--- src/rtl/caxi4interconnect_revision_slave_if.sv ---
// AXI4-Lite control-port bundle for the revision read-back slave.
// The slave modport is the register end; the master modport is the host end.
interface caxi4interconnect_revision_slave_if #(
    parameter int ADDR_WIDTH = 12
);
    logic [ADDR_WIDTH-1:0] S_ARADDR;
    logic                  S_ARVALID;
    logic                  S_ARREADY;
    logic [31:0]           S_RDATA;
    logic [1:0]            S_RRESP;
    logic                  S_RVALID;
    logic                  S_RREADY;
    logic [ADDR_WIDTH-1:0] S_AWADDR;
    logic                  S_AWVALID;
    logic                  S_AWREADY;
    logic [31:0]           S_WDATA;
    logic [3:0]            S_WSTRB;
    logic                  S_WVALID;
    logic                  S_WREADY;
    logic [1:0]            S_BRESP;
    logic                  S_BVALID;
    logic                  S_BREADY;

    modport slave (
        input  S_ARADDR, S_ARVALID, S_RREADY,
        input  S_AWADDR, S_AWVALID, S_WDATA, S_WSTRB, S_WVALID, S_BREADY,
        output S_ARREADY, S_RDATA, S_RRESP, S_RVALID,
        output S_AWREADY, S_WREADY, S_BRESP, S_BVALID
    );

    modport master (
        output S_ARADDR, S_ARVALID, S_RREADY,
        output S_AWADDR, S_AWVALID, S_WDATA, S_WSTRB, S_WVALID, S_BREADY,
        input  S_ARREADY, S_RDATA, S_RRESP, S_RVALID,
        input  S_AWREADY, S_WREADY, S_BRESP, S_BVALID
    );
endinterface

--- src/rtl/caxi4interconnect_revision_slave.sv ---
// AXI4-Lite slave returning the core revision word, its byte fields and a
// saturating count of successful reads that the host clears with a write.
module caxi4interconnect_revision_slave #(
    parameter int ADDR_WIDTH = 12,
    parameter int CNT_WIDTH  = 16
) (
    input  logic        ACLK,
    input  logic        ARESET,
    input  logic [31:0] devRevision,
    caxi4interconnect_revision_slave_if.slave s_axi
);

    localparam logic [1:0] RESP_OKAY   = 2'b00;
    localparam logic [1:0] RESP_SLVERR = 2'b10;
    localparam logic [1:0] RESP_DECERR = 2'b11;

    typedef enum logic {R_IDLE, R_RESP} rState_t;
    typedef enum logic {W_IDLE, W_RESP} wState_t;

    rState_t               r_rState;
    rState_t               w_rStateNext;
    logic                  r_arReady;
    logic                  w_arReadyNext;
    logic [31:0]           r_rData;
    logic [31:0]           w_rDataNext;
    logic [1:0]            r_rResp;
    logic [1:0]            w_rRespNext;

    wState_t               r_wState;
    wState_t               w_wStateNext;
    logic                  r_awReady;
    logic                  w_awReadyNext;
    logic                  r_wReady;
    logic                  w_wReadyNext;
    logic                  r_awGot;
    logic                  w_awGotNext;
    logic                  r_wGot;
    logic                  w_wGotNext;
    logic [ADDR_WIDTH-1:0] r_awAddr;
    logic [ADDR_WIDTH-1:0] w_awAddrNext;
    logic [3:0]            r_wStrb;
    logic [3:0]            w_wStrbNext;
    logic [1:0]            r_bResp;
    logic [1:0]            w_bRespNext;

    logic [CNT_WIDTH-1:0]  r_count;
    logic [31:0]           w_decData;
    logic [1:0]            w_decResp;
    logic                  w_rOkHandshake;
    logic                  w_awHandshake;
    logic                  w_wHandshake;
    logic [ADDR_WIDTH-1:0] w_awAddrEff;
    logic [3:0]            w_wStrbEff;
    logic                  w_writeOk;
    logic                  w_countClear;
    logic                  w_unusedWdata;

    assign w_unusedWdata = ^s_axi.S_WDATA;

    // Unaligned offsets take priority over the unmapped check.
    always_comb begin
        w_decData = 32'h0;
        w_decResp = RESP_OKAY;
        if (s_axi.S_ARADDR[1:0] != 2'b00) begin
            w_decResp = RESP_SLVERR;
        end else if (|s_axi.S_ARADDR[ADDR_WIDTH-1:5]) begin
            w_decResp = RESP_DECERR;
        end else begin
            case (s_axi.S_ARADDR[4:2])
                3'd0:    w_decData = devRevision;
                3'd1:    w_decData = {24'h0, devRevision[31:24]};
                3'd2:    w_decData = {24'h0, devRevision[23:16]};
                3'd3:    w_decData = {24'h0, devRevision[15:8]};
                3'd4:    w_decData = {24'h0, devRevision[7:0]};
                3'd5:    w_decData = 32'(r_count);
                default: w_decResp = RESP_DECERR;
            endcase
        end
    end

    always_comb begin
        w_rStateNext  = r_rState;
        w_arReadyNext = r_arReady;
        w_rDataNext   = r_rData;
        w_rRespNext   = r_rResp;
        case (r_rState)
            R_IDLE: begin
                w_arReadyNext = 1'b1;
                if (s_axi.S_ARVALID && r_arReady) begin
                    w_rStateNext  = R_RESP;
                    w_arReadyNext = 1'b0;
                    w_rDataNext   = w_decData;
                    w_rRespNext   = w_decResp;
                end
            end
            R_RESP: begin
                w_arReadyNext = 1'b0;
                if (s_axi.S_RREADY) begin
                    w_rStateNext  = R_IDLE;
                    w_arReadyNext = 1'b1;
                end
            end
            default: begin
                w_rStateNext  = R_IDLE;
                w_arReadyNext = 1'b0;
            end
        endcase
    end

    always_ff @(posedge ACLK or posedge ARESET) begin
        if (ARESET) begin
            r_rState  <= R_IDLE;
            r_arReady <= 1'b0;
            r_rData   <= 32'h0;
            r_rResp   <= RESP_OKAY;
        end else begin
            r_rState  <= w_rStateNext;
            r_arReady <= w_arReadyNext;
            r_rData   <= w_rDataNext;
            r_rResp   <= w_rRespNext;
        end
    end

    assign w_rOkHandshake = (r_rState == R_RESP) && s_axi.S_RREADY && (r_rResp == RESP_OKAY);

    assign w_awHandshake = s_axi.S_AWVALID && r_awReady;
    assign w_wHandshake  = s_axi.S_WVALID && r_wReady;
    assign w_awAddrEff   = w_awHandshake ? s_axi.S_AWADDR : r_awAddr;
    assign w_wStrbEff    = w_wHandshake ? s_axi.S_WSTRB : r_wStrb;
    assign w_writeOk     = (w_awAddrEff == ADDR_WIDTH'(8'h14)) && (w_wStrbEff != 4'h0);

    // AW and W are latched independently; the response starts once both are in.
    always_comb begin
        w_wStateNext  = r_wState;
        w_awReadyNext = r_awReady;
        w_wReadyNext  = r_wReady;
        w_awGotNext   = r_awGot;
        w_wGotNext    = r_wGot;
        w_awAddrNext  = r_awAddr;
        w_wStrbNext   = r_wStrb;
        w_bRespNext   = r_bResp;
        w_countClear  = 1'b0;
        case (r_wState)
            W_IDLE: begin
                w_awGotNext   = r_awGot | w_awHandshake;
                w_wGotNext    = r_wGot | w_wHandshake;
                w_awAddrNext  = w_awAddrEff;
                w_wStrbNext   = w_wStrbEff;
                w_awReadyNext = !w_awGotNext;
                w_wReadyNext  = !w_wGotNext;
                if (w_awGotNext && w_wGotNext) begin
                    w_wStateNext = W_RESP;
                    w_awGotNext  = 1'b0;
                    w_wGotNext   = 1'b0;
                    w_bRespNext  = w_writeOk ? RESP_OKAY : RESP_SLVERR;
                    w_countClear = w_writeOk;
                end
            end
            W_RESP: begin
                w_awReadyNext = 1'b0;
                w_wReadyNext  = 1'b0;
                if (s_axi.S_BREADY) begin
                    w_wStateNext  = W_IDLE;
                    w_awReadyNext = 1'b1;
                    w_wReadyNext  = 1'b1;
                end
            end
            default: begin
                w_wStateNext  = W_IDLE;
                w_awReadyNext = 1'b0;
                w_wReadyNext  = 1'b0;
            end
        endcase
    end

    always_ff @(posedge ACLK or posedge ARESET) begin
        if (ARESET) begin
            r_wState  <= W_IDLE;
            r_awReady <= 1'b0;
            r_wReady  <= 1'b0;
            r_awGot   <= 1'b0;
            r_wGot    <= 1'b0;
            r_awAddr  <= '0;
            r_wStrb   <= 4'h0;
            r_bResp   <= RESP_OKAY;
        end else begin
            r_wState  <= w_wStateNext;
            r_awReady <= w_awReadyNext;
            r_wReady  <= w_wReadyNext;
            r_awGot   <= w_awGotNext;
            r_wGot    <= w_wGotNext;
            r_awAddr  <= w_awAddrNext;
            r_wStrb   <= w_wStrbNext;
            r_bResp   <= w_bRespNext;
        end
    end

    // A clear landing on the same edge as a read increment wins.
    always_ff @(posedge ACLK or posedge ARESET) begin
        if (ARESET) begin
            r_count <= '0;
        end else if (w_countClear) begin
            r_count <= '0;
        end else if (w_rOkHandshake && (r_count != {CNT_WIDTH{1'b1}})) begin
            r_count <= r_count + 1'b1;
        end
    end

    assign s_axi.S_ARREADY = r_arReady;
    assign s_axi.S_RVALID  = (r_rState == R_RESP);
    assign s_axi.S_RDATA   = r_rData;
    assign s_axi.S_RRESP   = r_rResp;
    assign s_axi.S_AWREADY = r_awReady;
    assign s_axi.S_WREADY  = r_wReady;
    assign s_axi.S_BVALID  = (r_wState == W_RESP);
    assign s_axi.S_BRESP   = r_bResp;

endmodule

--- src/flat_wrapper.sv ---
// flat-port wrapper written by rule: the top's interface ports become plain ports
module caxi4interconnect_revision_slave_flat 
#(
    parameter int ADDR_WIDTH = 12,
    parameter int CNT_WIDTH  = 16
)
  (ACLK, ARESET, devRevision, s_axi_S_ARADDR, s_axi_S_ARVALID, s_axi_S_RREADY, s_axi_S_AWADDR, s_axi_S_AWVALID, s_axi_S_WDATA, s_axi_S_WSTRB, s_axi_S_WVALID, s_axi_S_BREADY, s_axi_S_ARREADY, s_axi_S_RDATA, s_axi_S_RRESP, s_axi_S_RVALID, s_axi_S_AWREADY, s_axi_S_WREADY, s_axi_S_BRESP, s_axi_S_BVALID);
  caxi4interconnect_revision_slave_if #(.ADDR_WIDTH(ADDR_WIDTH)) s_axi_i ();
  input  logic ACLK;
  input  logic ARESET;
  input  logic [31:0] devRevision;
  input wire logic [$bits(s_axi_i.S_ARADDR)-1:0] s_axi_S_ARADDR;
  input wire logic [$bits(s_axi_i.S_ARVALID)-1:0] s_axi_S_ARVALID;
  input wire logic [$bits(s_axi_i.S_RREADY)-1:0] s_axi_S_RREADY;
  input wire logic [$bits(s_axi_i.S_AWADDR)-1:0] s_axi_S_AWADDR;
  input wire logic [$bits(s_axi_i.S_AWVALID)-1:0] s_axi_S_AWVALID;
  input wire logic [$bits(s_axi_i.S_WDATA)-1:0] s_axi_S_WDATA;
  input wire logic [$bits(s_axi_i.S_WSTRB)-1:0] s_axi_S_WSTRB;
  input wire logic [$bits(s_axi_i.S_WVALID)-1:0] s_axi_S_WVALID;
  input wire logic [$bits(s_axi_i.S_BREADY)-1:0] s_axi_S_BREADY;
  output wire logic [$bits(s_axi_i.S_ARREADY)-1:0] s_axi_S_ARREADY;
  output wire logic [$bits(s_axi_i.S_RDATA)-1:0] s_axi_S_RDATA;
  output wire logic [$bits(s_axi_i.S_RRESP)-1:0] s_axi_S_RRESP;
  output wire logic [$bits(s_axi_i.S_RVALID)-1:0] s_axi_S_RVALID;
  output wire logic [$bits(s_axi_i.S_AWREADY)-1:0] s_axi_S_AWREADY;
  output wire logic [$bits(s_axi_i.S_WREADY)-1:0] s_axi_S_WREADY;
  output wire logic [$bits(s_axi_i.S_BRESP)-1:0] s_axi_S_BRESP;
  output wire logic [$bits(s_axi_i.S_BVALID)-1:0] s_axi_S_BVALID;
  assign s_axi_i.S_ARADDR = s_axi_S_ARADDR;
  assign s_axi_i.S_ARVALID = s_axi_S_ARVALID;
  assign s_axi_i.S_RREADY = s_axi_S_RREADY;
  assign s_axi_i.S_AWADDR = s_axi_S_AWADDR;
  assign s_axi_i.S_AWVALID = s_axi_S_AWVALID;
  assign s_axi_i.S_WDATA = s_axi_S_WDATA;
  assign s_axi_i.S_WSTRB = s_axi_S_WSTRB;
  assign s_axi_i.S_WVALID = s_axi_S_WVALID;
  assign s_axi_i.S_BREADY = s_axi_S_BREADY;
  assign s_axi_S_ARREADY = s_axi_i.S_ARREADY;
  assign s_axi_S_RDATA = s_axi_i.S_RDATA;
  assign s_axi_S_RRESP = s_axi_i.S_RRESP;
  assign s_axi_S_RVALID = s_axi_i.S_RVALID;
  assign s_axi_S_AWREADY = s_axi_i.S_AWREADY;
  assign s_axi_S_WREADY = s_axi_i.S_WREADY;
  assign s_axi_S_BRESP = s_axi_i.S_BRESP;
  assign s_axi_S_BVALID = s_axi_i.S_BVALID;
  caxi4interconnect_revision_slave #(.ADDR_WIDTH(ADDR_WIDTH), .CNT_WIDTH(CNT_WIDTH)) u_core (.ACLK(ACLK), .ARESET(ARESET), .devRevision(devRevision), .s_axi(s_axi_i));
endmodule
--- config.mk ---
export PLATFORM = asap7
export DESIGN_NAME = caxi4interconnect_revision_slave_flat
export DESIGN_NICKNAME = d
export VERILOG_FILES = /design/src/rtl/caxi4interconnect_revision_slave_if.sv /design/src/rtl/caxi4interconnect_revision_slave.sv /design/src/flat_wrapper.sv
export SDC_FILE = /design/constraint.sdc
export NUM_CORES = 1
export LEC_CHECK = 0
export BUFFER_PORTS_ARGS = -buffer_cell BUFx2_ASAP7_75t_R
export CORE_UTILIZATION = 40
export CORNER = TC
export DETAILED_ROUTE_END_ITERATION = 12
export GPL_TIMING_DRIVEN = 0
export PLACE_DENSITY_LB_ADDON = 0.25
export RECOVER_POWER = 100
export SLEW_MARGIN = 25
export SYNTH_ARGS = -nofsm -noshare
export SYNTH_HDL_FRONTEND = slang
export SYNTH_SLANG_ARGS = --single-unit
--- constraint.sdc ---
# times in ps, capacitances in fF
create_clock -name ACLK -period 270 [get_ports ACLK]
set_clock_uncertainty 15 [all_clocks]
set_input_delay 27 -clock ACLK [delete_from_list [all_inputs] [get_ports ACLK]]
set_output_delay 27 -clock ACLK [all_outputs]
set_load 0.5 [all_outputs]
* After elaboration in Yosys (flattened, before gate mapping)
Index checks and enable logic that the tools add are counted.
** Word-level totals
- Register bits :: 75
- Input bits :: 99
- Output and inout bits :: 41
- Logic and storage cells :: 71
** Operators by class
- Add/subtract/negate cells :: 1
- Eq/ne operators :: 7
- Muxes and demuxes :: 27
- Bitwise operators :: 4
- Reduce and logical (&&, ||, !) cells :: 19
** Operator list (count)
- case mux 32 bit (6 select lines) :: 1
- 2-to-1 mux 32 bit :: 2
- 2-to-1 mux 16 bit :: 2
- adder 16 x 1 -> 16 bit, second input constant :: 1
- inequality test 16 bit, second input constant :: 1
- == test 12 x 5 -> 1 bit, second input constant :: 1
- 2-to-1 mux 12 bit :: 1
- 2-to-1 mux 1 bit :: 11
- case mux 1 bit (2 select lines) :: 5
- logical AND 1 bit :: 8
- 2-to-1 mux 2 bit :: 4
- OR reduction 7 bit :: 1
- == test 3 x 2 -> 1 bit, second input constant :: 2
- == test 3 bit, second input constant :: 2
- OR reduction 6 bit :: 1
- 2-to-1 mux 4 bit :: 1
- AND reduction 2 bit :: 2
- nonzero test 2 bit :: 2
- nonzero test 4 bit :: 1
- == test 3 x 1 -> 1 bit, second input constant :: 1
- logical NOT 3 bit :: 1
- logical NOT 1 bit :: 2
- logical NOT 2 bit :: 1
- NOT 1 bit :: 2
- bitwise OR 1 bit :: 2

* Depth between registers and ports, before layout
- Depth after elaboration :: 7
- Mapped depth :: 7
- Mapped depth without buffers :: 5

* Worst setup path after synthesis
OpenSTA, ideal clock, no wires.
- Kind :: flip-flop to flip-flop
- Start point :: register u_core.r_count[3]
- End point :: register u_core.r_count[1]
- Setup time :: 19.9 ps
- Arrival :: 261.0 ps
- Data required time :: 235.1 ps
- Path slack :: -25.9 ps
- Stages on the path, launching flop included :: 7
- Buffers on the path :: 1
- Period minus slack after synthesis :: 295.9 ps
- Cell sequence :: DFFASRHQNx1 > OR5x1 > NOR3x1 > AND4x1 > BUFx6f > OR3x1 > AND3x2
** On the way
- Cells in the longest elaborated chain, start to end :: 3
** RTL lines
- start: declaration :: line caxi4interconnect_revision_slave.sv:46 : logic [CNT_WIDTH-1:0] r_count;
- start signal: assignment :: line caxi4interconnect_revision_slave.sv:205 : r_count <= r_count + 1'b1;
- inequality test 16 bit :: line caxi4interconnect_revision_slave.sv:204 : end else if (w_rOkHandshake && (r_count != {CNT_WIDTH{1'b1}})) begin
- logical AND 1 bit :: line caxi4interconnect_revision_slave.sv:204
- nonzero test 2 bit (no line)
No other way between the ends.
A chain may end at the register's enable or synchronous reset.

* Worst setup path after layout
- Start point :: register u_core.r_count[2]
- End point :: register u_core.r_count[1]
The elaborated chain is that of the path after synthesis.

==> metrics.txt <==
#FFs+latches synth 74; largest net degree at the start of global routing 32; Pwr Total a little over 0.9 mW; worst-path maximum fanout 7; power per cell area 11400 nW/um2; DP HPWL 1015 um; Wirelength per Cell approximately 1.7 um; post-synthesis sequential area ratio about half; Max-cap violations 0; Pre-antenna DRT Iters 4; DRC errors left 0; Antenna diodes 0; critical path type reg2reg; synth warn 1; required time worst endpoint 301 ps; static leakage a little under 60 nW; htree depth 3; Clock Latency Late Sink roughly 64 ps; routability congestion estimate about 0.58; GRT Util Overall between 8 and 9%; hold slack between 3 and 4 ps; core area 137.3 um2; cell area after synthesis 56.50 um2; gr ovfl total 0; Post-DP Area roughly 71 um2; dominant cells by area after synthesis DFFASRHQNx1 (50%), INVx1 (5.6%), AO21x1 (5.1%); Final Setup Violations 16; vias in the first global route between 4000 and 5000; CTS tree done; share of layout cells above drive strength 1 45.61%; post-route cell area just over 80 um2; WP data arrival approximately 320 ps; DR vias/cell around 6.3; post-synthesis cell type count 34; critical path's largest stage delay around 64 ps; Clock Tree Buf Depth 2; hold crit path type in2reg; die extent in x around 14 um; Worst-path clk slew roughly 24 ps; num rows 43; final wirelength 1402 um; Slew Limit Fails 0; clock sink total 74; Initial DRC Count roughly 90; critical path's slowest cell DFFASRHQNx1; routed via count 5041; die area approximately 190 um2; root buf cell BUFx4; Final min period between 200 and 300 ps; PnR worst setup slack -21.36 ps; IO Port Bufs roughly 110; Worst Max-Slew Pin Slew 139.7 ps; status finished, violations left; IR drop worst, VDD 4.005 mV; final cell count without fillers about 800; final cycle utilization of the critical path 107.9%; # IOs 140; P&R area growth vs syn 44.33%; Starting Density about two fifths; antenna-violating nets left 0; post-synthesis average cell area around 0.15 um2; RSZ-0062 raised after global routing yes; crit-path cells OR5x1 -> NOR3x1 -> AND4x1 -> BUFx6f -> OR3x1 -> AND3x2; Reg2Reg Setup Slack -21 ps; Max-slew headroom between 50% and 60%; Nets roughly 810; CP startpoint kind flop; violated checks setup timing; total CTS buffers 9; placed instance count approximately 660; Post-Syn Instances a little under 400; Die Span Y 13.88 um; post-synth top area cell DFFASRHQNx1; first-pass GRT wire length roughly 2200 um; Core Util, Final about three fifths; CP endpoint kind flop; FMAX around 3400 MHz; Fin. Hold Viols 0; Synth top area share between 40% and 50%
==> power breakdown <==
part / switching [mW] / total, mW / leakage (nW) / internal [mW]
Combinational: 0.174 / 0.363 / 46.1 / 0.189
Clock: 0.108 / 0.198 / 1.74 / 0.0895
Sequential: 0.0398 / 0.368 / 11.8 / 0.329
Total: 0.322 / 0.930 / 59.7 / 0.607
==> kinds of logic (layout without fill, tap and decap cells) <==
family | Yosys count | count (layout) | synth area share [%]
buffers and inverters | 92 | 347 | 8.310
flip-flops | 74 | 74 | 49.65
AND/OR/NAND/NOR | 107 | 107 | 17.68
other | 2 | 75 | 0.1548
XOR/XNOR | 4 | 4 | 1.161
AO/OA/AOI/OAI | 110 | 110 | 23.05
==> cells in the mapped netlist <==
cell and count:
XNOR2x2 3, OA211x2 4, OA21x2 7, AO21x1 33, OA31x2 1, DFFASRHQNx1 74, NOR3x1 3, AO22x2 10
AND4x2 2, OR4x1 9, AOI22x1 4, AO32x1 12, NOR2x1 21, BUFx2 18, INVx1 72, AND5x1 1
BUFx6f 1, AND3x2 1, TIEHIx1 1, OAI22x1 4, OA222x2 4, OR5x1 2, AND4x1 8, NAND2x1 14
BUFx3 1, OR2x2 4, AO221x1 6, AND3x1 15, TIELOx1 1, OAI21x1 10, OR3x1 13, XNOR2x1 1
AO22x1 15, AND2x2 14
==> through the flow <==
stage                     TNS (ps)  worst slack [ps]
after floorplan             -224.7            -25.65
after global placement       -3151            -38.97
after detailed placement    -757.7            -38.41
after CTS                   -145.0            -20.23
after global routing        -294.5            -25.32
final                       -209.5            -21.36
==> final timing paths <==
kind	startpoint	to	cells past startpoint
max	u_core.r_count[2]$_DFFE_PP0P_	u_core.r_count[1]$_DFFE_PP0P_	6
min	s_axi_S_WSTRB[2]	u_core.r_wStrb[2]$_DFFE_PP0N_	4
max reg2reg	u_core.r_count[2]$_DFFE_PP0P_	u_core.r_count[1]$_DFFE_PP0P_	6
min reg2reg	u_core.s_axi.S_RDATA[0]$_DFFE_PP0P_	u_core.s_axi.S_RDATA[0]$_DFFE_PP0P_	1
max in group asynchronous	ARESET	u_core.r_count[15]$_DFFE_PP0P_	7
min in group asynchronous	ARESET	u_core.s_axi.S_RDATA[18]$_DFFE_PP0P_	6
==> placed cells by master (no fill, tap or decap), types with 10 or more instances in the layout <==
cell type    synthesis  layout
AO22x1              15      15
AND3x1              15      14
AND2x2              14      14
NAND2x1             14      14
AO22x2              10      10
INVx1               72      72
AO32x1              12      12
BUFx3                1      14
AO21x1              33      33
DFFASRHQNx1         74      74
TIEHIx1              1      74
BUFx2               18     247
OAI21x1             10      10
OR3x1               13      13
NOR2x1              21      21
==> what timing repair did <==
item                                   CTS  global route
resized for setup                        2             3
pin swaps                               11             7
hold buffers                           104            15
endpoints found under the hold margin   90            15
setup endpoints to repair               37            29
setup buffers                           13             2
==> layout make-up <==
class,instances,area [um2]
Buffer,18,1.400
Clock buffer,14,1.385
Clock inverter,2,0.1458
Fill cell,693,55.75
Inverter,72,3.149
Multi-Input combinational cell,221,23.79
Sequential cell,74,28.05
Tap cell,86,2.508
Tie cell,75,3.281
Timing Repair Buffer,241,17.83
==> flip-flops by register name, summed over array words and instances, names as in the netlist <==
signal and flops:
u_core.r_awAddr 12, u_core.r_awGot 1, u_core.r_count 16, u_core.r_wGot 1, u_core.r_wStrb 4, u_core.s_axi.S_ARREADY 1, u_core.s_axi.S_AWREADY 1, u_core.s_axi.S_BRESP 1
u_core.s_axi.S_BVALID 1, u_core.s_axi.S_RDATA 32, u_core.s_axi.S_RRESP 2, u_core.s_axi.S_RVALID 1, u_core.s_axi.S_WREADY 1
==> routing by layer <==
| layer | routed length, um | share of wire, % | global-route usage, % | up-vias |
|---|---|---|---|---|
| M4 | 151 | 11 | 2.442 | 61 |
| M3 | 675 | 48 | 17.97 | 345 |
| M6 | 0 | 0 | 0 | 0 |
| M7 | 0 | 0 | 0 | - |
| M2 | 514 | 37 | 19.92 | 2715 |
| M5 | 60 | 4.3 | 3.510 | 0 |
| M1 | - | - | - | 1920 |
==> critical path: cells and delay by family (launching register included) <==
family,cells,cell delay [ps]
buf+inv,1,22
simple gates,5,171
flops,1,64
Note: power is estimated with default switching activity, not from simulation.
